Note: the PDK is modified. The flow below ran on ASAP7 with modified .lib files, in which the cells' delays, pin capacitances and power were randomly rescaled. The results are therefore not those of the original ASAP7. The other PDK files (.lef, .gds, wire RC) are unchanged.

`src/rtl/mul8_sequencer.sv`:
```
// mul8_sequencer: 8x8 multiply built from four 4x4 partial products taken
// from an external shared 4x4 multiplier, one nibble pair per cycle.
//
// Sequence: IDLE/DONE --accept--> LL -> LH -> HL -> HH -> DONE.
// mul_x/mul_y select the nibble pair for the current state, mul_p comes back
// combinationally and is added into a 16-bit accumulator at the step edge,
// shifted into place. product is loaded on the HH->DONE edge and held.
//
// Configuration:
//   MUL8_SIGNED_EN  - when defined, a, b and product are two's complement.
//                     Operand magnitudes are multiplied and the result is
//                     negated on the final edge when the operand signs differ.
//                     When undefined, the block is unsigned only.
//
// All outputs are registered: mul_x/mul_y/busy/done are computed from the
// next state and next operands so they line up with the state register.
// ena=0 freezes every register, including a done that is already high.

module mul8_sequencer (
  input  logic        clk,
  input  logic        rst_n,
  input  logic        ena,
  input  logic        start,
  input  logic [7:0]  a,
  input  logic [7:0]  b,
  output logic [3:0]  mul_x,
  output logic [3:0]  mul_y,
  input  logic [7:0]  mul_p,
  output logic        busy,
  output logic        done,
  output logic [15:0] product
);

  typedef enum logic [2:0] {
    IDLE = 3'd0,
    LL   = 3'd1,
    LH   = 3'd2,
    HL   = 3'd3,
    HH   = 3'd4,
    DONE = 3'd5
  } state_t;

  // Nibble pair {x, y} presented to the shared multiplier in a given state.
  function automatic logic [7:0] nib_sel(input state_t st,
                                         input logic [7:0] av,
                                         input logic [7:0] bv);
    logic [7:0] sel;
    case (st)
      LL:      sel = {av[3:0], bv[3:0]};
      LH:      sel = {av[3:0], bv[7:4]};
      HL:      sel = {av[7:4], bv[3:0]};
      HH:      sel = {av[7:4], bv[7:4]};
      default: sel = 8'h00;
    endcase
    return sel;
  endfunction

`ifdef MUL8_SIGNED_EN
  // Magnitude of an 8-bit two's complement value; -128 maps to 8'h80,
  // which is correct when the result is read as unsigned.
  function automatic logic [7:0] mag8(input logic [7:0] v);
    logic [7:0] m;
    if (v[7] == 1'b1) begin
      m = 8'h00 - v;
    end else begin
      m = v;
    end
    return m;
  endfunction
`endif

  state_t      state_r;
  state_t      state_s;
  logic [7:0]  a_r;
  logic [7:0]  b_r;
  logic [7:0]  a_s;
  logic [7:0]  b_s;
  logic [15:0] acc_r;
  logic [15:0] acc_s;
  logic [15:0] product_r;
  logic [15:0] product_s;
  logic [3:0]  mul_x_r;
  logic [3:0]  mul_y_r;
  logic        busy_r;
  logic        done_r;
  logic        accept_s;
  logic        step_s;
  logic [15:0] addend_s;
  logic [15:0] sum_s;
  logic [15:0] final_s;
  logic [7:0]  nib_s;
  logic [7:0]  a_load_s;
  logic [7:0]  b_load_s;
`ifdef MUL8_SIGNED_EN
  logic        sign_r;
  logic        sign_s;
`endif

  // Accept only while enabled and in a state that can take a new operation.
  always_comb begin
    accept_s = 1'b0;
    step_s   = 1'b0;
    if ((ena == 1'b1) && (start == 1'b1) &&
        ((state_r == IDLE) || (state_r == DONE))) begin
      accept_s = 1'b1;
    end else begin
      accept_s = 1'b0;
    end
    if ((state_r == LL) || (state_r == LH) ||
        (state_r == HL) || (state_r == HH)) begin
      step_s = 1'b1;
    end else begin
      step_s = 1'b0;
    end
  end

  // Next-state logic; ena=0 holds the current state.
  always_comb begin
    state_s = state_r;
    if (ena == 1'b1) begin
      case (state_r)
        IDLE: begin
          if (start == 1'b1) begin
            state_s = LL;
          end else begin
            state_s = IDLE;
          end
        end
        LL:   state_s = LH;
        LH:   state_s = HL;
        HL:   state_s = HH;
        HH:   state_s = DONE;
        DONE: begin
          if (start == 1'b1) begin
            state_s = LL;
          end else begin
            state_s = IDLE;
          end
        end
        default: state_s = IDLE;
      endcase
    end else begin
      state_s = state_r;
    end
  end

  // Operand values stored on accept (magnitudes in the signed build).
  always_comb begin
`ifdef MUL8_SIGNED_EN
    a_load_s = mag8(a);
    b_load_s = mag8(b);
`else
    a_load_s = a;
    b_load_s = b;
`endif
  end

  // Operand latches: loaded on accept, otherwise held (start ignored mid-op).
  always_comb begin
    a_s = a_r;
    b_s = b_r;
    if (accept_s == 1'b1) begin
      a_s = a_load_s;
      b_s = b_load_s;
    end else begin
      a_s = a_r;
      b_s = b_r;
    end
  end

`ifdef MUL8_SIGNED_EN
  // Result sign captured alongside the operands.
  always_comb begin
    sign_s = sign_r;
    if (accept_s == 1'b1) begin
      sign_s = a[7] ^ b[7];
    end else begin
      sign_s = sign_r;
    end
  end
`endif

  // Partial product aligned to its nibble weight, and the running sum.
  always_comb begin
    addend_s = 16'h0000;
    case (state_r)
      LL:      addend_s = {8'h00, mul_p};
      LH:      addend_s = {4'h0, mul_p, 4'h0};
      HL:      addend_s = {4'h0, mul_p, 4'h0};
      HH:      addend_s = {mul_p, 8'h00};
      default: addend_s = 16'h0000;
    endcase
    sum_s = acc_r + addend_s;
  end

  // Final result, negated in the signed build when the operand signs differ.
  always_comb begin
    final_s = sum_s;
`ifdef MUL8_SIGNED_EN
    if (sign_r == 1'b1) begin
      final_s = 16'h0000 - sum_s;
    end else begin
      final_s = sum_s;
    end
`endif
  end

  // Accumulator and product register updates, gated by ena.
  always_comb begin
    acc_s     = acc_r;
    product_s = product_r;
    if (ena == 1'b1) begin
      if (accept_s == 1'b1) begin
        acc_s = 16'h0000;
      end else if (step_s == 1'b1) begin
        acc_s = sum_s;
      end else begin
        acc_s = acc_r;
      end
      if (state_r == HH) begin
        product_s = final_s;
      end else begin
        product_s = product_r;
      end
    end else begin
      acc_s     = acc_r;
      product_s = product_r;
    end
  end

  // Nibble pair for the state being entered, from the operands being stored.
  always_comb begin
    nib_s = nib_sel(state_s, a_s, b_s);
  end

  // State, datapath and registered outputs.
  always_ff @(posedge clk or negedge rst_n) begin
    if (!rst_n) begin
      state_r   <= IDLE;
      a_r       <= 8'h00;
      b_r       <= 8'h00;
      acc_r     <= 16'h0000;
      product_r <= 16'h0000;
      mul_x_r   <= 4'h0;
      mul_y_r   <= 4'h0;
      busy_r    <= 1'b0;
      done_r    <= 1'b0;
    end else begin
      state_r   <= state_s;
      a_r       <= a_s;
      b_r       <= b_s;
      acc_r     <= acc_s;
      product_r <= product_s;
      mul_x_r   <= nib_s[7:4];
      mul_y_r   <= nib_s[3:0];
      busy_r    <= (state_s == LL) || (state_s == LH) ||
                   (state_s == HL) || (state_s == HH);
      done_r    <= (state_s == DONE);
    end
  end

`ifdef MUL8_SIGNED_EN
  // Result sign register.
  always_ff @(posedge clk or negedge rst_n) begin
    if (!rst_n) begin
      sign_r <= 1'b0;
    end else begin
      sign_r <= sign_s;
    end
  end
`endif

  assign mul_x   = mul_x_r;
  assign mul_y   = mul_y_r;
  assign busy    = busy_r;
  assign done    = done_r;
  assign product = product_r;

endmodule

```
`config.mk`:
```
export PLATFORM = asap7
export DESIGN_NAME = mul8_sequencer
export DESIGN_NICKNAME = d
export VERILOG_FILES = /design/src/rtl/mul8_sequencer.sv
export SDC_FILE = /design/constraint.sdc
export NUM_CORES = 1
export LEC_CHECK = 0
export ABC_AREA = 0
export BUFFER_PORTS_ARGS = -buffer_cell BUFx2_ASAP7_75t_R
export CORE_AREA = 3 3 17.1 17.3
export CORNER = TC
export CTS_BUF_LIST = BUFx16f_ASAP7_75t_R
export DETAILED_ROUTE_END_ITERATION = 10
export DIE_AREA = 0 0 20.1 20.3
export GPL_ROUTABILITY_DRIVEN = 0
export PLACE_DENSITY_LB_ADDON = 0.05
export SETUP_SLACK_MARGIN = 15.0
export SLEW_MARGIN = 15
export SYNTH_ARGS = -nofsm -noshare
export SYNTH_HDL_FRONTEND = slang
export SYNTH_SLANG_ARGS = --single-unit
export TC_NLDM_LIB_FILES = /design/modified/asap7sc7p5t_AO_RVT_TT_nldm_211120.lib /design/modified/asap7sc7p5t_INVBUF_RVT_TT_nldm_220122.lib /design/modified/asap7sc7p5t_OA_RVT_TT_nldm_211120.lib /design/modified/asap7sc7p5t_SIMPLE_RVT_TT_nldm_211120.lib /design/modified/asap7sc7p5t_SEQ_RVT_TT_nldm_220123.lib
```
`constraint.sdc`:
```
# times in ps, capacitances in fF
create_clock -name clk -period 430 [get_ports clk]
set_input_delay 86 -clock clk [delete_from_list [all_inputs] [get_ports clk]]
set_output_delay 86 -clock clk [all_outputs]
set_load 0.5 [all_outputs]
```
`asap7_excerpts/config.mk`:
```
# From asap7/config.mk (excerpt)
# The design's config.mk overrides what is set with ?=.
export DONT_USE_CELLS          = *x1p*_ASAP7* *xp*_ASAP7*
export DONT_USE_CELLS          += SDF* ICG*
export MIN_ROUTING_LAYER       ?= M2
export MIN_CLK_ROUTING_LAYER   ?= M4
export MAX_ROUTING_LAYER       ?= M7
```
`asap7_excerpts/tech.lef`:
```
# From asap7/lef/asap7_tech_1x_201209.lef (excerpt)
LAYER M2
  TYPE ROUTING ;
  DIRECTION HORIZONTAL ;
  WIDTH 0.018 ;
  PITCH 0.045 0.036 ;
END M2
LAYER M3
  TYPE ROUTING ;
  DIRECTION VERTICAL ;
  PITCH 0.036 ;
  WIDTH 0.018 ;
END M3
LAYER M4
  TYPE ROUTING ;
  DIRECTION HORIZONTAL ;
  PITCH 0.048 ;
  WIDTH 0.024 ;
END M4
LAYER M5
  TYPE ROUTING ;
  DIRECTION VERTICAL ;
  PITCH 0.048 ;
  WIDTH 0.024 ;
END M5
LAYER M6
  TYPE ROUTING ;
  DIRECTION HORIZONTAL ;
  PITCH 0.064 ;
  WIDTH 0.032 ;
END M6
LAYER M7
  TYPE ROUTING ;
  DIRECTION VERTICAL ;
  PITCH 0.064 ;
  WIDTH 0.032 ;
  TYPE ROUTING ;
  DIRECTION VERTICAL ;
END M7
# From asap7/lef/asap7sc7p5t_28_R_1x_220121a.lef (excerpt)
SITE asap7sc7p5t
  CLASS CORE ;
  SIZE 0.054 BY 0.270 ;
END asap7sc7p5t
```
`asap7_excerpts/setRC.tcl`:
```
# From asap7/setRC.tcl (excerpt)
# kohm/um and fF/um, for estimates until the routed wires are extracted.
set_layer_rc -layer M2 -resistance 4.62311E-02 -capacitance 1.84542E-01
set_layer_rc -layer M3 -resistance 3.63251E-02 -capacitance 1.53955E-01
set_layer_rc -layer M4 -resistance 2.03083E-02 -capacitance 1.89434E-01
set_layer_rc -layer M5 -resistance 1.93005E-02 -capacitance 1.71593E-01
set_layer_rc -layer M6 -resistance 1.18619E-02 -capacitance 1.76146E-01
set_layer_rc -layer M7 -resistance 1.25311E-02 -capacitance 1.47030E-01
set_wire_rc -signal -resistance 3.23151E-02 -capacitance 1.73323E-01
set_wire_rc -clock -resistance 5.13971E-02 -capacitance 1.44549E-01
```
`asap7_excerpts/modified/cells.lib`:
```
/* Modified .lib (not the original ASAP7 values) */
/* Excerpt of the modified library that the flow read. It holds, for a selection of cell families,
   the type with the most total area after synthesis (run 1). It also covers part of the worst setup
   path after layout (run 1). Some of that path's arcs have their delay table, with only the index
   points near the path's slews and loads. Where several tables fit an arc's edges, the slowest sets
   its delay; tables that set no delay on this path are left out. Further tables are examples, with
   their first few index points only. All files have the units and conditions of the first.
   Everything else is left out. */
/* /design/modified/asap7sc7p5t_AO_RVT_TT_nldm_211120.lib (modified) */
library (asap7sc7p5t_AO_RVT_TT_nldm_211120) {
  delay_model : table_lookup;
  capacitive_load_unit (1,ff);
  leakage_power_unit : "1pW";
  time_unit : "1ps";
  voltage_unit : "1V";
  nom_voltage : 0.7;
  lu_table_template (delay_template_7x7_x1) {
    variable_1 : input_net_transition;
    variable_2 : total_output_net_capacitance;
  }
  cell (AO21x1_ASAP7_75t_R) {
    area : 0.08748;
    leakage_power () {
      value : 133.466;
    }
    pin (Y) {
      direction : output;
      function : "(A1 * A2) + (B)";
    }
    pin (A1) {
      direction : input;
      capacitance : 0.611627;
      rise_capacitance : 0.611627;
      fall_capacitance : 0.602227;
    }
    pin (A2) {
      direction : input;
      capacitance : 0.627022;
      rise_capacitance : 0.627022;
      fall_capacitance : 0.626571;
    }
    pin (B) {
      direction : input;
      capacitance : 0.627811;
      rise_capacitance : 0.620961;
      fall_capacitance : 0.627811;
    }
  }
  cell (AO32x1_ASAP7_75t_R) {
    area : 0.11664;
    pin (Y) {
      direction : output;
      function : "(A1 * A2 * A3) + (B1 * B2)";
      timing () {
        related_pin : "B1";
        timing_sense : positive_unate;
        timing_type : combinational;
        when : "(A1 * A2 * !A3 * B2)";
        cell_fall (delay_template_7x7_x1) {
          index_1 ("5, 10, 20");
          index_2 ("2.88, 5.76, 11.52");
          values ( \
            "35.0358, 44.5129, 62.3698", \
            "36.3755, 45.7851, 63.6666", \
            "39.1262, 48.6048, 66.4922" \
          );
        }
      }
    }
    pin (A1) {
      direction : input;
      capacitance : 0.552639;
      rise_capacitance : 0.548362;
      fall_capacitance : 0.552639;
    }
    pin (A2) {
      direction : input;
      capacitance : 0.458559;
      rise_capacitance : 0.458559;
      fall_capacitance : 0.4545;
    }
    pin (A3) {
      direction : input;
      capacitance : 0.51186;
      rise_capacitance : 0.51186;
      fall_capacitance : 0.507156;
    }
    pin (B1) {
      direction : input;
      capacitance : 0.487356;
      rise_capacitance : 0.487356;
      fall_capacitance : 0.487341;
    }
    pin (B2) {
      direction : input;
      capacitance : 0.441246;
      rise_capacitance : 0.441246;
      fall_capacitance : 0.435021;
    }
  }
}
/* /design/modified/asap7sc7p5t_INVBUF_RVT_TT_nldm_220122.lib (modified) */
library (asap7sc7p5t_INVBUF_RVT_TT_nldm_211120) {
  lu_table_template (delay_template_7x7_x1) {
    variable_1 : input_net_transition;
    variable_2 : total_output_net_capacitance;
  }
  cell (BUFx2_ASAP7_75t_R) {
    area : 0.0729;
    leakage_power () {
      value : 136.426;
    }
    pin (Y) {
      direction : output;
      function : "A";
      timing () {
        related_pin : "A";
        timing_sense : positive_unate;
        timing_type : combinational;
        cell_rise (delay_template_7x7_x1) {
          index_1 ("5, 10, 20");
          index_2 ("1.44, 2.88");
          values ( \
            "9.5979, 11.477", \
            "10.6054, 12.445", \
            "12.4363, 14.2884" \
          );
        }
      }
    }
    pin (A) {
      direction : input;
      capacitance : 0.507565;
      rise_capacitance : 0.507565;
      fall_capacitance : 0.507518;
    }
  }
  cell (INVx1_ASAP7_75t_R) {
    area : 0.04374;
    leakage_power () {
      value : 58.8326;
    }
    pin (Y) {
      direction : output;
      function : "!A";
    }
    pin (A) {
      direction : input;
      capacitance : 0.669522;
      rise_capacitance : 0.669522;
      fall_capacitance : 0.669219;
    }
  }
  cell (INVx6_ASAP7_75t_R) {
    area : 0.11664;
    pin (Y) {
      direction : output;
      function : "!A";
      timing () {
        related_pin : "A";
        timing_sense : negative_unate;
        timing_type : combinational;
        cell_fall (delay_template_7x7_x1) {
          index_1 ("20, 40, 80, 160");
          index_2 ("5.76, 11.52");
          values ( \
            "5.7227, 7.85569", \
            "7.544, 10.4355", \
            "9.89139, 13.9105", \
            "12.8746, 18.383" \
          );
        }
      }
    }
    pin (A) {
      direction : input;
      capacitance : 3.76104;
      rise_capacitance : 3.76104;
      fall_capacitance : 3.75993;
    }
  }
}
/* /design/modified/asap7sc7p5t_OA_RVT_TT_nldm_211120.lib (modified) */
library (asap7sc7p5t_OA_RVT_TT_nldm_211120) {
  lu_table_template (delay_template_7x7_x1) {
    variable_1 : input_net_transition;
    variable_2 : total_output_net_capacitance;
  }
  power_lut_template (power_template_7x7_x1) {
    variable_1 : input_transition_time;
    variable_2 : total_output_net_capacitance;
  }
  cell (OA21x2_ASAP7_75t_R) {
    area : 0.10206;
    leakage_power () {
      value : 314.745;
    }
    pin (Y) {
      direction : output;
      function : "(A1 * B) + (A2 * B)";
      timing () {
        related_pin : "A1";
        timing_sense : positive_unate;
        timing_type : combinational;
        cell_rise (delay_template_7x7_x1) {
          index_1 ("5, 10, 20");
          index_2 ("1.44, 2.88, 5.76");
          values ( \
            "18.3004, 21.5, 27.0536", \
            "19.6199, 22.8174, 28.3641", \
            "22.4919, 25.6409, 31.1973" \
          );
        }
      }
      internal_power () {
        related_pin : "B";
        when : "(!A1 * A2)";
        rise_power (power_template_7x7_x1) {
          index_1 ("5, 10");
          index_2 ("1.44, 2.88");
          values ( \
            "0.137306, 0.143941", \
            "0.134378, 0.140814" \
          );
        }
      }
    }
    pin (A1) {
      direction : input;
      capacitance : 0.504762;
      rise_capacitance : 0.497902;
      fall_capacitance : 0.504762;
    }
    pin (A2) {
      direction : input;
      capacitance : 0.532251;
      rise_capacitance : 0.531371;
      fall_capacitance : 0.532251;
    }
    pin (B) {
      direction : input;
      capacitance : 0.521115;
      rise_capacitance : 0.521115;
      fall_capacitance : 0.514251;
    }
  }
}
/* /design/modified/asap7sc7p5t_SIMPLE_RVT_TT_nldm_211120.lib (modified) */
library (asap7sc7p5t_SIMPLE_RVT_TT_nldm_211120) {
  lu_table_template (delay_template_7x7_x1) {
    variable_1 : input_net_transition;
    variable_2 : total_output_net_capacitance;
  }
  power_lut_template (power_template_7x7_x1) {
    variable_1 : input_transition_time;
    variable_2 : total_output_net_capacitance;
  }
  cell (AND3x1_ASAP7_75t_R) {
    area : 0.08748;
    leakage_power () {
      value : 202.528;
    }
    pin (Y) {
      direction : output;
      function : "(A * B * C)";
      timing () {
        related_pin : "C";
        timing_sense : positive_unate;
        timing_type : combinational;
        cell_fall (delay_template_7x7_x1) {
          index_1 ("5, 10, 20");
          index_2 ("5.76, 11.52");
          values ( \
            "18.7367, 29.6024", \
            "19.7985, 30.638", \
            "21.8057, 32.6789" \
          );
        }
      }
    }
    pin (A) {
      direction : input;
      capacitance : 0.60155;
      rise_capacitance : 0.600884;
      fall_capacitance : 0.60155;
    }
    pin (B) {
      direction : input;
      capacitance : 0.564075;
      rise_capacitance : 0.564075;
      fall_capacitance : 0.551923;
    }
    pin (C) {
      direction : input;
      capacitance : 0.563336;
      rise_capacitance : 0.563336;
      fall_capacitance : 0.550063;
    }
  }
  cell (FAx1_ASAP7_75t_R) {
    area : 0.20412;
    pin (CON) {
      direction : output;
      function : "(!A * !B) + (!A * !CI) + (!B * !CI)";
      timing () {
        related_pin : "B";
        timing_sense : negative_unate;
        timing_type : combinational;
        when : "(A * !CI)";
        cell_fall (delay_template_7x7_x1) {
          index_1 ("10, 20, 40");
          index_2 ("2.88, 5.76");
          values ( \
            "21.2065, 32.9046", \
            "23.5703, 35.3057", \
            "28.1389, 39.9763" \
          );
        }
      }
    }
    pin (SN) {
      direction : output;
      function : "(A * B * !CI) + (A * !B * CI) + (!A * B * CI) + (!A * !B * !CI)";
    }
    pin (A) {
      direction : input;
      capacitance : 1.84523;
      rise_capacitance : 1.84152;
      fall_capacitance : 1.84523;
    }
    pin (B) {
      direction : input;
      capacitance : 2.01668;
      rise_capacitance : 2.01582;
      fall_capacitance : 2.01668;
    }
    pin (CI) {
      direction : input;
      capacitance : 1.5094;
      rise_capacitance : 1.50722;
      fall_capacitance : 1.5094;
    }
  }
  cell (MAJx2_ASAP7_75t_R) {
    area : 0.13122;
    leakage_power () {
      value : 206.473;
    }
    pin (Y) {
      direction : output;
      function : "(A * B) + (A * C) + (B * C)";
    }
    pin (A) {
      direction : input;
      capacitance : 0.603594;
      rise_capacitance : 0.603227;
      fall_capacitance : 0.603594;
    }
    pin (B) {
      direction : input;
      capacitance : 1.13899;
      rise_capacitance : 1.12996;
      fall_capacitance : 1.13899;
    }
    pin (C) {
      direction : input;
      capacitance : 0.9686;
      rise_capacitance : 0.9686;
      fall_capacitance : 0.96776;
    }
  }
  cell (NAND2x1_ASAP7_75t_R) {
    area : 0.08748;
    leakage_power () {
      value : 173.347;
    }
    pin (Y) {
      direction : output;
      function : "(!A) + (!B)";
      timing () {
        related_pin : "B";
        timing_sense : negative_unate;
        timing_type : combinational;
        cell_rise (delay_template_7x7_x1) {
          index_1 ("10, 20, 40");
          index_2 ("0.72, 1.44, 2.88");
          values ( \
            "7.92636, 10.2715, 14.853", \
            "10.3806, 13.0883, 17.6682", \
            "13.8652, 17.5596, 23.3112" \
          );
        }
      }
      internal_power () {
        related_pin : "B";
        rise_power (power_template_7x7_x1) {
          index_1 ("5, 10, 20");
          index_2 ("0.72, 1.44");
          values ( \
            "0.100825, 0.104836", \
            "0.0968588, 0.100001", \
            "0.0929349, 0.0953259" \
          );
        }
      }
    }
    pin (A) {
      direction : input;
      capacitance : 0.752539;
      rise_capacitance : 0.752539;
      fall_capacitance : 0.725018;
    }
    pin (B) {
      direction : input;
      capacitance : 0.752652;
      rise_capacitance : 0.751521;
      fall_capacitance : 0.752652;
    }
  }
  cell (NOR2x1_ASAP7_75t_R) {
    area : 0.08748;
    leakage_power () {
      value : 110.785;
    }
    pin (Y) {
      direction : output;
      function : "(!A * !B)";
    }
    pin (A) {
      direction : input;
      capacitance : 1.00136;
      rise_capacitance : 0.963743;
      fall_capacitance : 1.00136;
    }
    pin (B) {
      direction : input;
      capacitance : 1.01718;
      rise_capacitance : 1.01718;
      fall_capacitance : 1.01471;
    }
  }
  cell (NOR3x1_ASAP7_75t_R) {
    area : 0.16038;
    pin (Y) {
      direction : output;
      function : "(!A * !B * !C)";
      timing () {
        related_pin : "B";
        timing_sense : negative_unate;
        timing_type : combinational;
        cell_fall (delay_template_7x7_x1) {
          index_1 ("40, 80");
          index_2 ("1.44, 2.88, 5.76");
          values ( \
            "21.2536, 26.607, 35.2967", \
            "28.6916, 35.5405, 46.8575" \
          );
        }
      }
    }
    pin (A) {
      direction : input;
      capacitance : 1.31584;
      rise_capacitance : 1.31584;
      fall_capacitance : 1.31276;
    }
    pin (B) {
      direction : input;
      capacitance : 1.27821;
      rise_capacitance : 1.22697;
      fall_capacitance : 1.27821;
    }
    pin (C) {
      direction : input;
      capacitance : 1.2352;
      rise_capacitance : 1.17855;
      fall_capacitance : 1.2352;
    }
  }
  cell (OR2x2_ASAP7_75t_R) {
    area : 0.08748;
    pin (Y) {
      direction : output;
      function : "(A) + (B)";
      timing () {
        related_pin : "B";
        timing_sense : positive_unate;
        timing_type : combinational;
        cell_rise (delay_template_7x7_x1) {
          index_1 ("10, 20");
          index_2 ("1.44, 2.88");
          values ( \
            "18.4071, 21.6563", \
            "21.5564, 24.72" \
          );
        }
      }
    }
    pin (A) {
      direction : input;
      capacitance : 0.445911;
      rise_capacitance : 0.436003;
      fall_capacitance : 0.445911;
    }
    pin (B) {
      direction : input;
      capacitance : 0.458272;
      rise_capacitance : 0.458272;
      fall_capacitance : 0.457212;
    }
  }
  cell (OR3x1_ASAP7_75t_R) {
    area : 0.08748;
    leakage_power () {
      value : 107.677;
    }
    pin (Y) {
      direction : output;
      function : "(A) + (B) + (C)";
    }
    pin (A) {
      direction : input;
      capacitance : 0.520528;
      rise_capacitance : 0.520528;
      fall_capacitance : 0.518683;
    }
    pin (B) {
      direction : input;
      capacitance : 0.486695;
      rise_capacitance : 0.476734;
      fall_capacitance : 0.486695;
    }
    pin (C) {
      direction : input;
      capacitance : 0.486946;
      rise_capacitance : 0.476056;
      fall_capacitance : 0.486946;
    }
  }
  cell (TIEHIx1_ASAP7_75t_R) {
    area : 0.04374;
    leakage_power () {
      value : 1.17496;
    }
    pin (H) {
      direction : output;
      function : "1";
    }
  }
  cell (XNOR2x2_ASAP7_75t_R) {
    area : 0.16038;
    leakage_power () {
      value : 319.325;
    }
    pin (Y) {
      direction : output;
      function : "(A * B) + (!A * !B)";
      timing () {
        related_pin : "A";
        timing_sense : positive_unate;
        timing_type : combinational;
        when : "B";
        cell_rise (delay_template_7x7_x1) {
          index_1 ("5, 10");
          index_2 ("1.44, 2.88");
          values ( \
            "11.3955, 13.3186", \
            "11.9963, 13.9192" \
          );
        }
      }
    }
    pin (A) {
      direction : input;
      capacitance : 0.894843;
      rise_capacitance : 0.890922;
      fall_capacitance : 0.894843;
    }
    pin (B) {
      direction : input;
      capacitance : 0.86512;
      rise_capacitance : 0.86512;
      fall_capacitance : 0.768908;
    }
  }
}
/* /design/modified/asap7sc7p5t_SEQ_RVT_TT_nldm_220123.lib (modified) */
library (asap7sc7p5t_SEQ_RVT_TT_nldm_220123) {
  lu_table_template (delay_template_7x7) {
    variable_1 : input_net_transition;
    variable_2 : total_output_net_capacitance;
  }
  power_lut_template (passive_power_template_7x1) {
    variable_1 : input_transition_time;
  }
  cell (DFFASRHQNx1_ASAP7_75t_R) {
    area : 0.37908;
    leakage_power () {
      value : 279.898;
    }
    pin (QN) {
      direction : output;
      function : "IQN";
      timing () {
        related_pin : "CLK";
        timing_sense : non_unate;
        timing_type : rising_edge;
        cell_rise (delay_template_7x7) {
          index_1 ("5, 10");
          index_2 ("1.44, 2.88, 5.76");
          values ( \
            "51.9548, 59.8015, 72.78", \
            "53.54, 61.392, 74.3713" \
          );
        }
      }
    }
    pin (CLK) {
      direction : input;
      capacitance : 0.45827;
      rise_capacitance : 0.45827;
      fall_capacitance : 0.456485;
      internal_power () {
        when : "(!D * !RESETN * !SETN * !QN)";
        rise_power (passive_power_template_7x1) {
          index_1 ("5, 10, 20");
          values ( \
            "0.162879, 0.161106, 0.158129" \
          );
        }
      }
    }
    pin (D) {
      direction : input;
      capacitance : 0.556062;
      rise_capacitance : 0.556062;
      fall_capacitance : 0.553167;
    }
    pin (RESETN) {
      direction : input;
      capacitance : 0.732392;
      rise_capacitance : 0.732392;
      fall_capacitance : 0.729951;
    }
    pin (SETN) {
      direction : input;
      capacitance : 1.06866;
      rise_capacitance : 1.06647;
      fall_capacitance : 1.06866;
    }
    ff (IQN,IQNN) {
      clear : "!SETN";
      clocked_on : "CLK";
      next_state : "!D";
      preset : "!RESETN";
    }
  }
}
```
The following results are with the modified .lib, not the original.
==> After elaboration in Yosys (flattened, before gate mapping) <==
Index checks and enable logic that the tools add are counted.
{ "word_totals": {"reg_bits": 61, "in_bits": 28, "output_inout_bits": 26, "elab_cells": 46} }
{ "op_classes": {"n_addsub": 1, "n_eq_ne": 10, "mux": 11, "reduce_logical": 15} }
{ "ops": {"columns": ["op", "count"], "rows": [
  ["$pmux W16 S3", 1],
  ["$mux W16", 2],
  ["$pmux W8 S4", 1],
  ["$add A16 B16 Y16", 1],
  ["$mux W8", 2],
  ["$pmux W3 S5", 1],
  ["$eq A3 B2 Y1 const B", 4],
  ["$eq A3 B3 Y1 const B", 4],
  ["$logic_or A1 B1 Y1", 7],
  ["$eq A3 B1 Y1 const B", 2],
  ["$reduce_and A2 Y1", 2],
  ["$reduce_or A2 Y1", 2],
  ["$logic_not A3 Y1", 1],
  ["$mux W1", 3],
  ["$mux W3", 1],
  ["$logic_and A1 B1 Y1", 2],
  ["$reduce_bool A2 Y1", 1]
]} }

==> Depth between registers and ports, before layout <==
Gate-level depths: netlist (run 1).
{ "logic_depth": {"word_depth": 8, "ltp_mapped": 16, "mapped_depth_nobuf": 14} }

==> Least setup slack after synthesis (run 1) <==
Ideal clock, no wire load.
{ "synth_timing": {"path_type": "register -> register", "from": "register state_r[0]", "to": "register product_r[14], in the netlist product[14]", "setup_time_ps": 23.0, "arrival_time_ps": 340.0, "required_ps": 407.0, "slack_ps": 67.0, "stages_incl_launch_ff": 17, "n_path_buf": 2, "period_less_slack_ps": 363.0, "cell_sequence": "DFFASRHQNx1 BUFx6f INVx6 AND3x1 BUFx3 NAND2x1 OR2x2 FAx1 AND2x2 MAJx2 AO32x1 MAJx2 AOI21x1 NOR3x1 OR3x1 AO21x1 AOI211x1"} }
{ "synth_between": {"elab_chain_cells": 4, "word_cells_on_any_way": 8, "cone_classes": "add/sub (1); eq/ne (4); mux (1); reduce/logical (2)"} }
{ "synth_rtl": {"columns": ["element", "line_no", "rtl"], "rows": [
  ["start, declared", "72", "state_t state_r;"],
  ["start signal, assigned", "249", "state_r <= state_s;"],
  ["$eq A3 B2 Y1", "186", "case (state_r)"],
  ["$reduce_or A2 Y1 (no source line)", null, null],
  ["$pmux W16 S3", "186", null],
  ["$add A16 B16 Y16", "193", "sum_s = acc_r + addend_s;"],
  ["end signal, assigned", "253", "product_r <= product_s;"],
  ["end, declared", "80", "logic [15:0] product_r;"]
]} }
Parallel ways exist; a longest one is shown, timed or not.
A chain may end at the register's enable or synchronous reset.

==> Final worst setup path (run 1) <==
Ends and elaborated chain as after synthesis.

==> Use of the excerpt's cells after synthesis (run 1) <==
{ "synth_cell_usage": {"columns": ["cell", "count", "total_area_um2"], "rows": [
  ["DFFASRHQNx1", 61, 23.124],
  ["OA21x2", 41, 4.184],
  ["NAND2x1", 40, 3.499],
  ["AO21x1", 36, 3.149],
  ["XNOR2x2", 19, 3.047],
  ["AND3x1", 31, 2.712],
  ["INVx1", 57, 2.493],
  ["OR3x1", 25, 2.187],
  ["AO32x1", 11, 1.283],
  ["BUFx2", 17, 1.239],
  ["OR2x2", 13, 1.137],
  ["NOR2x1", 10, 0.875],
  ["MAJx2", 6, 0.787],
  ["NOR3x1", 2, 0.321],
  ["FAx1", 1, 0.204],
  ["INVx6", 1, 0.117],
  ["TIEHIx1", 1, 0.044],
  ["types not in the excerpt (22)", 101, 11.999],
  ["all cells", 473, 62.402]
]} }

==> Cell delays on the worst setup path of the routed design (run 1) <==
With extracted wires. A load is pins plus wire; the timer also models wire resistance, so a delay can differ from the table's value at that load.
{ "layout_launch": {"path_type": "register -> register", "launch_clock_arrival_ps": 26.3} }
{ "layout_arcs": {"columns": ["cell", "arc", "edges", "wire_delay_in_ps", "in_slew_ps", "fanout", "output_load_fF", "cell_delay_ps", "out_arrival_ps"], "rows": [
  ["DFFASRHQNx1", "CLK -> QN", "rise -> rise", 0.0, 6.6, 2, 4.40, 67.0, 93.3],
  ["INVx6", "A -> Y", "rise -> fall", 0.3, 49.7, 10, 8.46, 9.2, 102.8],
  ["AND3x1", "C -> Y", "fall -> fall", 0.5, 12.1, 9, 6.35, 20.8, 124.1],
  ["NAND2x1", "B -> Y", "fall -> rise", 1.1, 28.5, 2, 1.17, 13.8, 139.0],
  ["OR2x2", "B -> Y", "rise -> rise", 0.1, 14.7, 1, 2.18, 21.5, 160.5],
  ["FAx1", "B -> CON", "rise -> fall", 0.2, 13.7, 4, 3.25, 23.5, 184.2],
  ["AND2x2", "B -> Y", "fall -> fall", 0.2, 38.7, 1, 1.06, 17.1, 201.5],
  ["MAJx2", "C -> Y", "fall -> fall", 0.1, 5.5, 1, 0.56, 17.8, 219.4],
  ["AO32x1", "B1 -> Y", "fall -> fall", 0.0, 6.5, 3, 3.14, 36.1, 255.6],
  ["MAJx2", "C -> Y", "fall -> fall", 0.5, 26.7, 1, 1.28, 23.4, 279.4],
  ["AOI21x1", "A2 -> Y", "fall -> rise", 0.1, 8.3, 4, 4.84, 25.2, 304.7],
  ["NOR3x1", "B -> Y", "rise -> fall", 1.1, 46.7, 3, 3.27, 29.2, 335.0],
  ["OR3x1", "A -> Y", "fall -> fall", 0.3, 31.8, 1, 0.69, 30.7, 366.0],
  ["AO21x1", "A1 -> Y", "fall -> fall", 0.1, 11.2, 1, 1.07, 21.6, 387.7],
  ["AOI211x1", "A2 -> Y", "fall -> rise", 0.0, 11.4, 1, 0.59, 13.1, 400.9]
]} }
{ "layout_capture": {"arrival_time_ps": 400.9, "required_ps": 434.3, "slack_ps": 33.4} }

The following results are with the modified .lib, not the original.
==> results of run 1 <==
-- stage by stage --
step / cell area, um^2 / instances / total power, W / hold WS, ps
floorplan: 65.0 / 533 / 0.000774 / 49.4
global placement: 70.7 / 674 / 0.000889 / 52.7
detailed placement: 70.7 / 674 / 0.000892 / 51.4
CTS: 74.9 / 690 / 0.00111 / 52.4
global route: 74.9 / 690 / 0.00115 / 53.1
finish: 74.9 / 690 / 0.00109 / 53.0
-- critical path, stage by stage (launching register included) --
cell and delay [ps]:
DFFASRHQNx1 67, INVx6 9, AND3x1 21, NAND2x1 14
OR2x2 21, FAx1 24, AND2x2 17, MAJx2 18
AO32x1 36, MAJx2 23, AOI21x1 25, NOR3x1 29
OR3x1 31, AO21x1 22, AOI211x1 13
-- cell type report --
| class | instances | area (um^2) |
|---|---|---|
| inverters | 58 | 2.61 |
| multi-input cells | 331 | 34.8 |
| clock buffers | 11 | 3.53 |
| repair buffers | 59 | 4.39 |
| flip-flops and latches | 61 | 23.1 |
| tie cells | 61 | 2.67 |
| clock inverters | 5 | 0.685 |
| fillers | 1007 | 122 |
| well taps | 104 | 3.03 |
-- where the power goes --
| group | internal (W) | switching (W) | total, W |
|---|---|---|---|
| sequential | 0.000176 | 0.0000463 | 0.000222 |
| combinational | 0.000280 | 0.000383 | 0.000663 |
| clock | 0.000118 | 0.0000924 | 0.000210 |
| total | 0.000573 | 0.000522 | 0.00109 |
-- layer usage --
| layer | global-route usage [%] | vias to the layer above | share of wire, % | wire, um |
|---|---|---|---|---|
| M3 | 8.53 | 198 | 44 | 711 |
| M2 | 11.2 | 2632 | 44 | 705 |
| M4 | 1.58 | 44 | 6.6 | 106 |
| M7 | 0 | - | 0 | 0 |
| M1 | - | 1768 | - | - |
| M5 | 2.07 | 0 | 5.6 | 90 |
| M6 | 0 | 0 | 0 | 0 |
-- state kept, by name, summed over array words and instances (netlist names) --
signal   flops
b_r          8
product     16
done         1
busy         1
mul_y        4
mul_x        4
state_r      3
acc_r       16
a_r          8
-- cell usage in the layout (no fill, tap or decap), types with 13 or more instances in the layout --
| cell | synthesis | routed |
|---|---|---|
| BUFx2 | 17 | 53 |
| AND4x1 | 13 | 13 |
| OAI21x1 | 15 | 15 |
| XNOR2x2 | 19 | 19 |
| INVx1 | 57 | 57 |
| AND3x1 | 31 | 31 |
| AO21x1 | 36 | 36 |
| DFFASRHQNx1 | 61 | 61 |
| TIEHIx1 | 1 | 61 |
| NAND2x1 | 40 | 40 |
| OR2x2 | 13 | 13 |
| AND2x2 | 28 | 28 |
| OA21x2 | 41 | 41 |
| OR3x1 | 25 | 25 |
-- how the worst max path moves through the flow --
stage | endpoint | slack [ps] | cells past startpoint
after global placement | product[14] | 35 | 13
final | product[14] | 33 | 14
after global routing | product[14] | 18 | 14
after detailed placement | product[14] | 33 | 13
after CTS | product[14] | 35 | 14
after floorplan | product[14] | 67 | 16
-- cells by family (layout without fill, tap and decap cells) --
logic type | Yosys count | count (layout) | synth area share [%]
and+or+nand+nor | 171 | 171 | 25.2
AOI/OAI and AO/OA | 131 | 131 | 23.3
buffers and inverters | 80 | 133 | 7.06
DFF | 61 | 61 | 37.1
xor gates and xnor gates | 22 | 22 | 5.68
adders and majority gates | 7 | 7 | 1.59
other | 1 | 61 | 0.0701
==> results.txt, run 1 <==
Area grow syn2layout: 20.0%
Worst Hold Path EP: acc_r[4]
DR pass1 iterations: 3
Setup WS post-layout: 33.4 ps
Io pins: 54
Worst skew pair latency: 27 ps
DRC Markers: 0
Synth area leaders: DFFASRHQNx1 37%, OA21x2 6.7%, NAND2x1 5.6%, AO21x1 5.0%, XNOR2x2 4.9%
Sequential share of the synthesized area: 37.1%
Crit Path Max Fanout: 10
Synth cell types: 39
Final WL: 1.61 mm
Min-delay src: acc_r[4]
Die width: 20.1 um
Final setup fails: 0
Routed vias/inst: 6.73
Chip Height: 20.3 um
Status: finished, final reports clean
Starting Density: 31.7%
WP data arrival: 401 ps
CTS root buf: BUFx16f
Synthesized flop and latch total: 61
GRT Residual Overflow: 0
FF-to-FF setup slack: 33 ps
Clock buffer depth: 2
CP startpoint: state_r[0]
Sum Neg Setup Slack: 0 ps
Port Buf Inserts: 53
Core ar.: 197 um^2
Num CTS Buffers: 9
Place WS: 32.9 ps
Share of the synthesized area in the top cell type: 37.1%
Vias in the first global route: 4133
Post-CTS Resized: 0
Post-CTS setup repair buffer count: 0
GRT Resource Usage Total: 4.78%
Synthesized area: 62.4 um^2
Pwr dens: 14600 nW/um^2
Required @ worst endpoint: 434 ps
WL/cell: 2.34 um
Max_slew headroom: 42.1%
Hold-fix buffers, CTS: 0
# diodes: 0
Maxcap violations: 0
Peak supply drop: 3470 uV
Min-Delay Path Depth: 1
Leakage: 71.6 nW
H-tree depth: 3
Clock sinks: 61
# rows: 52
Final min period: 397 ps
First-pass GRT wire length: 2.42 mm
Kind of critical path: reg2reg
Max Freq: 2520 MHz
Mean area per synthesized cell: 0.132 um^2
Top-count cell post-synth: DFFASRHQNx1
CTS tree: done
RR Endpoint: product[14]
Crit end category: flop
RR Startpoint: state_r[0]
Top cells by count, synth: 61 x DFFASRHQNx1, 57 x INVx1, 41 x OA21x2
Area leader, netlist: DFFASRHQNx1
Final worst-path cycle share: 92.2%
Asr flop ratio synth: 100%
Final slew viol count: 0
Worst Reg-to-Reg Cells: 14
Pin count of the biggest net entering global routing: 62
RSZ-0062 raised after global routing: false
Antenna violation net count after detailed routing: 0
Utilization after layout: 38.0%
NumNets Final: 610
Share of cells above drive strength 1: 34.5%
Via count: 4642
Cells after synthesis: 473
Min-Delay Path Class: reg2reg
Slew @ Worst Pin: 185 ps
Final Hold Fails: 0
DP Wirelength: 1.23 mm
Clock-pin slew on the worst setup and hold paths: 7 ps
Top_reg_cell synth: DFFASRHQNx1
Iteration-0 DRC Markers: 93
Die Area: 408 um^2
CP Launch Type: flop
Yosys warns: 1
Clock Skew: 2.57 ps
No activity file was read; power rests on OpenSTA's default activity.
==> run 2, diff against run 1 <==
--- a/config.mk
+++ b/config.mk
@@ -7,13 +7,14 @@
 export LEC_CHECK = 0
 export ABC_AREA = 0
 export BUFFER_PORTS_ARGS = -buffer_cell BUFx2_ASAP7_75t_R
-export CORE_AREA = 3 3 17.1 17.3
+export CORE_AREA = 1 1 15.1 15.3
 export CORNER = TC
 export CTS_BUF_LIST = BUFx16f_ASAP7_75t_R
 export DETAILED_ROUTE_END_ITERATION = 10
-export DIE_AREA = 0 0 20.1 20.3
+export DIE_AREA = 0 0 16.1 16.3
 export GPL_ROUTABILITY_DRIVEN = 0
 export PLACE_DENSITY_LB_ADDON = 0.05
+export REMOVE_ABC_BUFFERS = 1
 export SETUP_SLACK_MARGIN = 15.0
 export SLEW_MARGIN = 15
 export SYNTH_ARGS = -nofsm -noshare
The following results are with the modified .lib, not the original.
==> run 2 against run 1 <==
Net effect: global-route usage is 2.0 points higher; critical path depth stayed put; via count is 0.90% lower; count of clock-buffer cells in the layout stayed put; fmax is 0.24% higher; power is 1.9% lower; utilization is 0.24 points lower; largest power group unchanged; highest routed layer unchanged.
==> results.txt, run 2 (same netlist as run 1, synthesis figures left out) <==
Min Hold Slack: 51.2 ps
WL M2: 636 um
DP Wirelength: 1.06 mm
Final WL: 1.45 mm
Area grow syn2layout: 19.2%
Via count: 4600
Clock buffer depth: 2
Slowest stage delay, CP: 67 ps
Die width: 16.1 um
RR Startpoint: state_r[0]
Min-delay src: acc_r[4]
Post-CTS setup repair buffer count: 0
# diodes: 0
Share of total power in combinational logic: 60.6%
Post-CTS Resized: 0
Routed vias/inst: 6.69
Kind of critical path: reg2reg
Highest-delay cell along the critical path: DFFASRHQNx1
Die Area: 262 um^2
Status: finished, final reports clean
Pwr dens: 14400 nW/um^2
Final slew viol count: 0
Psw: 0.000504 W
Final min period: 396 ps
Num CTS Buffers: 9
Core ar.: 197 um^2
Port Buf Inserts: 53
Io pins: 54
Critical-path cell list: INVx6, AND3x1, NAND2x1, OR2x2, FAx1, AND2x2, MAJx2, AO32x1, MAJx2, AOI21x1, NOR3x1, OR3x1, AO21x1, AOI211x1
Clock Skew: 3.07 ps
Max Freq: 2530 MHz
M3 routed WL: 690 um
Peak supply drop: 2990 uV
Iteration-0 DRC Markers: 139
RR Endpoint: product[14]
WP data arrival: 398 ps
Crit-path most repeated cell: MAJx2
Worst Reg-to-Reg Cells: 14
Switching share of power: 46.9%
Final Hold Fails: 0
Max_slew headroom: 43.5%
Final worst-path cycle share: 92.0%
Post-DP Area: 70.5 um^2
Final setup fails: 0
CP Launch Type: flop
Starting Density: 31.7%
DRC Markers: 0
Sum Neg Setup Slack: 0 ps
Cell-internal power: 0.000570 W
RSZ-0062 raised after global routing: false
Clock-pin slew on the worst setup and hold paths: 6 ps
Vias in the first global route: 4261
DR pass1 iterations: 4
Worst Hold Path EP: acc_r[4]
Flop pwr share: 20.6%
NumNets Final: 608
Crit Path Max Fanout: 10
Post-route cell area: 74.4 um^2
Hold-fix buffers, CTS: 0
Min-Delay Path Class: reg2reg
Required @ worst endpoint: 432 ps
Clock Power Share: 18.8%
First-pass GRT wire length: 2.22 mm
Chip Height: 16.3 um
# rows: 52
Pin count of the biggest net entering global routing: 62
Maxcap violations: 0
Crit end category: flop
Worst skew pair latency: 27 ps
WL/cell: 2.10 um
H-tree depth: 3
GRT Residual Overflow: 0
CTS tree: done
Leakage: 71.1 nW
# fillers: 995
FF-to-FF setup slack: 34 ps
Slew @ Worst Pin: 181 ps
Min-Delay Path Depth: 1
CTS root buf: BUFx16f
Share of cells above drive strength 1: 34.2%
M4 wire length: 78 um
GRT Resource Usage Total: 6.75%
Most frequent cells in the layout: 61 x DFFASRHQNx1, 61 x TIEHIx1, 57 x INVx1
Antenna violation net count after detailed routing: 0
Clock sinks: 61
==> run 2: cell types whose count changed in the layout (fill, tap and decap cells not counted), sizes merged <==
cell | previous run | this run
BUF | 70 | 68
CKINVDC | 1 | 0
INV | 62 | 63
==> run 2: metal layers <==
layer  part of all wire (%)  GRT usage [%]  vias to the layer above
M1                        -              -                     1764
M2                       44           15.7                     2619
M3                       48           13.1                      177
M4                      5.4           2.07                       40
M5                      3.0           2.08                        0
M6                        0              0                        0
M7                        0              0                        -
==> run 2: how the worst max path moves through the flow <==
stage | start | cells after the start | endpoint
finish | state_r[0] | 14 | product[14]
global route | state_r[0] | 14 | product[14]
CTS | state_r[0] | 14 | product[14]
detailed placement | mul_p[0] | 13 | product[14]
global placement | mul_p[0] | 13 | product[14]
floorplan | state_r[2] | 13 | product[14]
==> run 2: final cells by class <==
cell class              count  area (um^2)  share of cell area [%]
flip-flops and latches     61         23.1                    31.1
well taps                 104         3.03                    4.08
tie cells                  61         2.67                    3.59
repair buffers             57         4.21                    5.66
clock inverters             5        0.394                   0.529
clock buffers              11         3.53                    4.74
inverters                  58         2.61                    3.51
multi-input cells         331         34.8                    46.8
==> run 2: worst max-delay path: cells and delay by family (launching register included) <==
family / cells / cell delay (ps)
and+or+nand+nor: 6 / 132
buffers and inverters: 1 / 9
AOI/OAI and AO/OA: 4 / 95
adders and majority gates: 3 / 65
DFF: 1 / 67
==> run 2: power groups by stage <==
| stage | Sequential (W) | Combinational (W) | Clock [W] |
|---|---|---|---|
| 5_1_grt | 0.000227 | 0.000690 | 0.000212 |
| 2_1_floorplan | 0.000231 | 0.000522 | 0 |
| 3_5_place_dp | 0.000223 | 0.000654 | 0 |
| 4_1_cts | 0.000222 | 0.000655 | 0.000207 |
| 3_3_place_gp | 0.000222 | 0.000650 | 0 |
| 6_report | 0.000221 | 0.000651 | 0.000202 |
==> run 2: metrics by stage <==
stage          cells  power (W)  utilization, %  worst slack (ps)
5_1_grt          688    0.00113            37.7              19.3
3_3_place_gp     672   0.000873            35.8              34.5
3_5_place_dp     672   0.000876            35.8              32.6
6_report         688    0.00107            37.7              34.3
4_1_cts          688    0.00108            37.7              34.2
2_1_floorplan    511   0.000754               -              18.6
==> run 3, diff against run 2 <==
--- a/config.mk
+++ b/config.mk
@@ -7,11 +7,11 @@
 export LEC_CHECK = 0
 export ABC_AREA = 0
 export BUFFER_PORTS_ARGS = -buffer_cell BUFx2_ASAP7_75t_R
-export CORE_AREA = 1 1 15.1 15.3
+export CORE_AREA = 1 1 13.6 17
 export CORNER = TC
 export CTS_BUF_LIST = BUFx16f_ASAP7_75t_R
 export DETAILED_ROUTE_END_ITERATION = 10
-export DIE_AREA = 0 0 16.1 16.3
+export DIE_AREA = 0 0 14.6 18
 export GPL_ROUTABILITY_DRIVEN = 0
 export PLACE_DENSITY_LB_ADDON = 0.05
 export REMOVE_ABC_BUFFERS = 1
The following results are with the modified .lib, not the original.
==> run 3 against run 2 <==
Net effect: cell count grew 2.2%; non-clock buffer count grew 3; clock power down 7%; combinational power up 2%; largest cell class unchanged.
==> results.txt, run 3 (same netlist as run 1, synthesis figures left out) <==
Max_slew headroom: 46.2%
Final WL: 1.53 mm
Num CTS Buffers: 9
DP Wirelength: 1.14 mm
Die Area: 263 um^2
Clock buffer depth: 2
WL/cell: 2.17 um
Setup WS post-layout: 37.8 ps
Share of cells above drive strength 1: 34.4%
Crit-path most repeated cell: OA21x2
Port Buf Inserts: 53
Post-CTS Resized: 0
Iteration-0 DRC Markers: 119
DR pass1 iterations: 4
Highest-delay cell along the critical path: DFFASRHQNx1
CP Launch Type: flop
Max Freq: 2550 MHz
Final setup fails: 0
Final Hold Fails: 0
FF-to-FF setup slack: 38 ps
First-pass GRT wire length: 2.33 mm
Slowest stage delay, CP: 69 ps
Worst skew pair latency: 28 ps
Final slew viol count: 0
Starting Density: 31.8%
Pwr dens: 14400 nW/um^2
GRT Resource Usage Total: 7.20%
Post-CTS setup repair buffer count: 0
Die width: 14.6 um
Pin count of the biggest net entering global routing: 62
CTS root buf: BUFx16f
Core ar.: 196 um^2
Crit Path Max Fanout: 10
Maxcap violations: 0
Min-Delay Path Class: reg2reg
RSZ-0062 raised after global routing: false
# rows: 58
Critical-path cell list: INVx6, AND3x1, NAND2x1, OR2x2, FAx1, AO31x2, AO32x1, MAJx2, AOI21x1, BUFx3, OA21x2, OA21x2, XNOR2x2, AO21x1
Chip Height: 18 um
CP Depth: 14
Peak supply drop: 2640 uV
Final worst-path cycle share: 91.2%
Slew @ Worst Pin: 172 ps
Io pins: 54
Vias in the first global route: 4220
Min Hold Slack: 50.8 ps
Worst Reg-to-Reg Cells: 14
# diodes: 0
Crit-path leading delay family: compound AO/OA/AOI/OAI gates
Final min period: 392 ps
Min-Delay Path Depth: 1
Clock Skew: 4.14 ps
Clock sinks: 61
Status: finished, final reports clean
Kind of critical path: reg2reg
Required @ worst endpoint: 439 ps
Post-route cell area: 74.7 um^2
Sum Neg Setup Slack: 0 ps
WP data arrival: 401 ps
Routed vias/inst: 6.61
Clock-pin slew on the worst setup and hold paths: 6 ps
Leakage: 71.0 nW
Via count: 4648
Area grow syn2layout: 19.7%
Antenna violation net count after detailed routing: 0
Hold-fix buffers, CTS: 0
CTS tree: done
Post-DP Area: 71.1 um^2
Most frequent cells in the layout: 61 x DFFASRHQNx1, 61 x TIEHIx1, 58 x INVx1
DRC Markers: 0
Place WS: 38.8 ps
H-tree depth: 3
Buf/Inv on CP: 2
Crit end category: flop
NumNets Final: 611
GRT Residual Overflow: 0
==> run 3: changes by cell type in the layout (fill, tap and decap cells not counted) <==
| cell | previous run | this run |
|---|---|---|
| INVx4 | 2 | 0 |
| INVx3 | 0 | 1 |
| BUFx3 | 4 | 7 |
| INVx2 | 2 | 3 |
| INVx1 | 57 | 58 |
| BUFx16f | 11 | 10 |
==> run 3: stage by stage <==
stage / utilization (%) / power, W / instances
detailed placement: 36.2 / 0.000888 / 687
floorplan: - / 0.000754 / 511
global placement: 36.2 / 0.000886 / 687
global route: 38.1 / 0.00113 / 703
finish: 38.1 / 0.00107 / 703
CTS: 38.1 / 0.00108 / 703
==> run 3: power by group <==
group          internal [W]  leakage, nW  switching (W)
sequential         0.000176         10.5      0.0000461
combinational      0.000281         54.9       0.000382
clock              0.000106         5.56      0.0000825
total              0.000563         71.0       0.000510
==> run 3: final timing paths <==
| check | startpoint | to |
|---|---|---|
| worst max-delay path | state_r[0] | product[12] |
| max in group asynchronous | rst_n | acc_r[13] |
| min in group asynchronous | rst_n | b_r[0] |
| worst min register to register | acc_r[4] | acc_r[4] |
| worst min-delay path | acc_r[4] | acc_r[4] |
| worst max register to register | state_r[0] | product[12] |
==> run 3: cell type report <==
class                      instances  area [um^2]
fill                            1009          121
multi-input combinational        331         34.8
sequential                        61         23.1
timing repair buffer              60         4.48
tap                              116         3.38
clock buffer                      10         3.21
tie                               61         2.67
inverter                          58         2.61
clock inverter                     6        0.394
==> run 3: per-layer routing <==
metal	wire length [um]	global-route usage [%]	vias up	part of all wire, %
M3	782	14.9	185	51
M4	93	1.82	35	6.1
M5	37	1.96	0	2.4
M6	0	0	0	0
M7	0	0	-	0
M2	615	16.3	2659	40
M1	-	-	1769	-
==> run 3: worst register-to-register path: stages (launching register included) <==
cell         delay, ps
DFFASRHQNx1         69
INVx6               11
AND3x1              29
NAND2x1             12
OR2x2               25
FAx1                31
AO31x2              33
AO32x1              34
MAJx2               21
AOI21x1             14
BUFx3               15
OA21x2              26
OA21x2              24
XNOR2x2             15
AO21x1              16
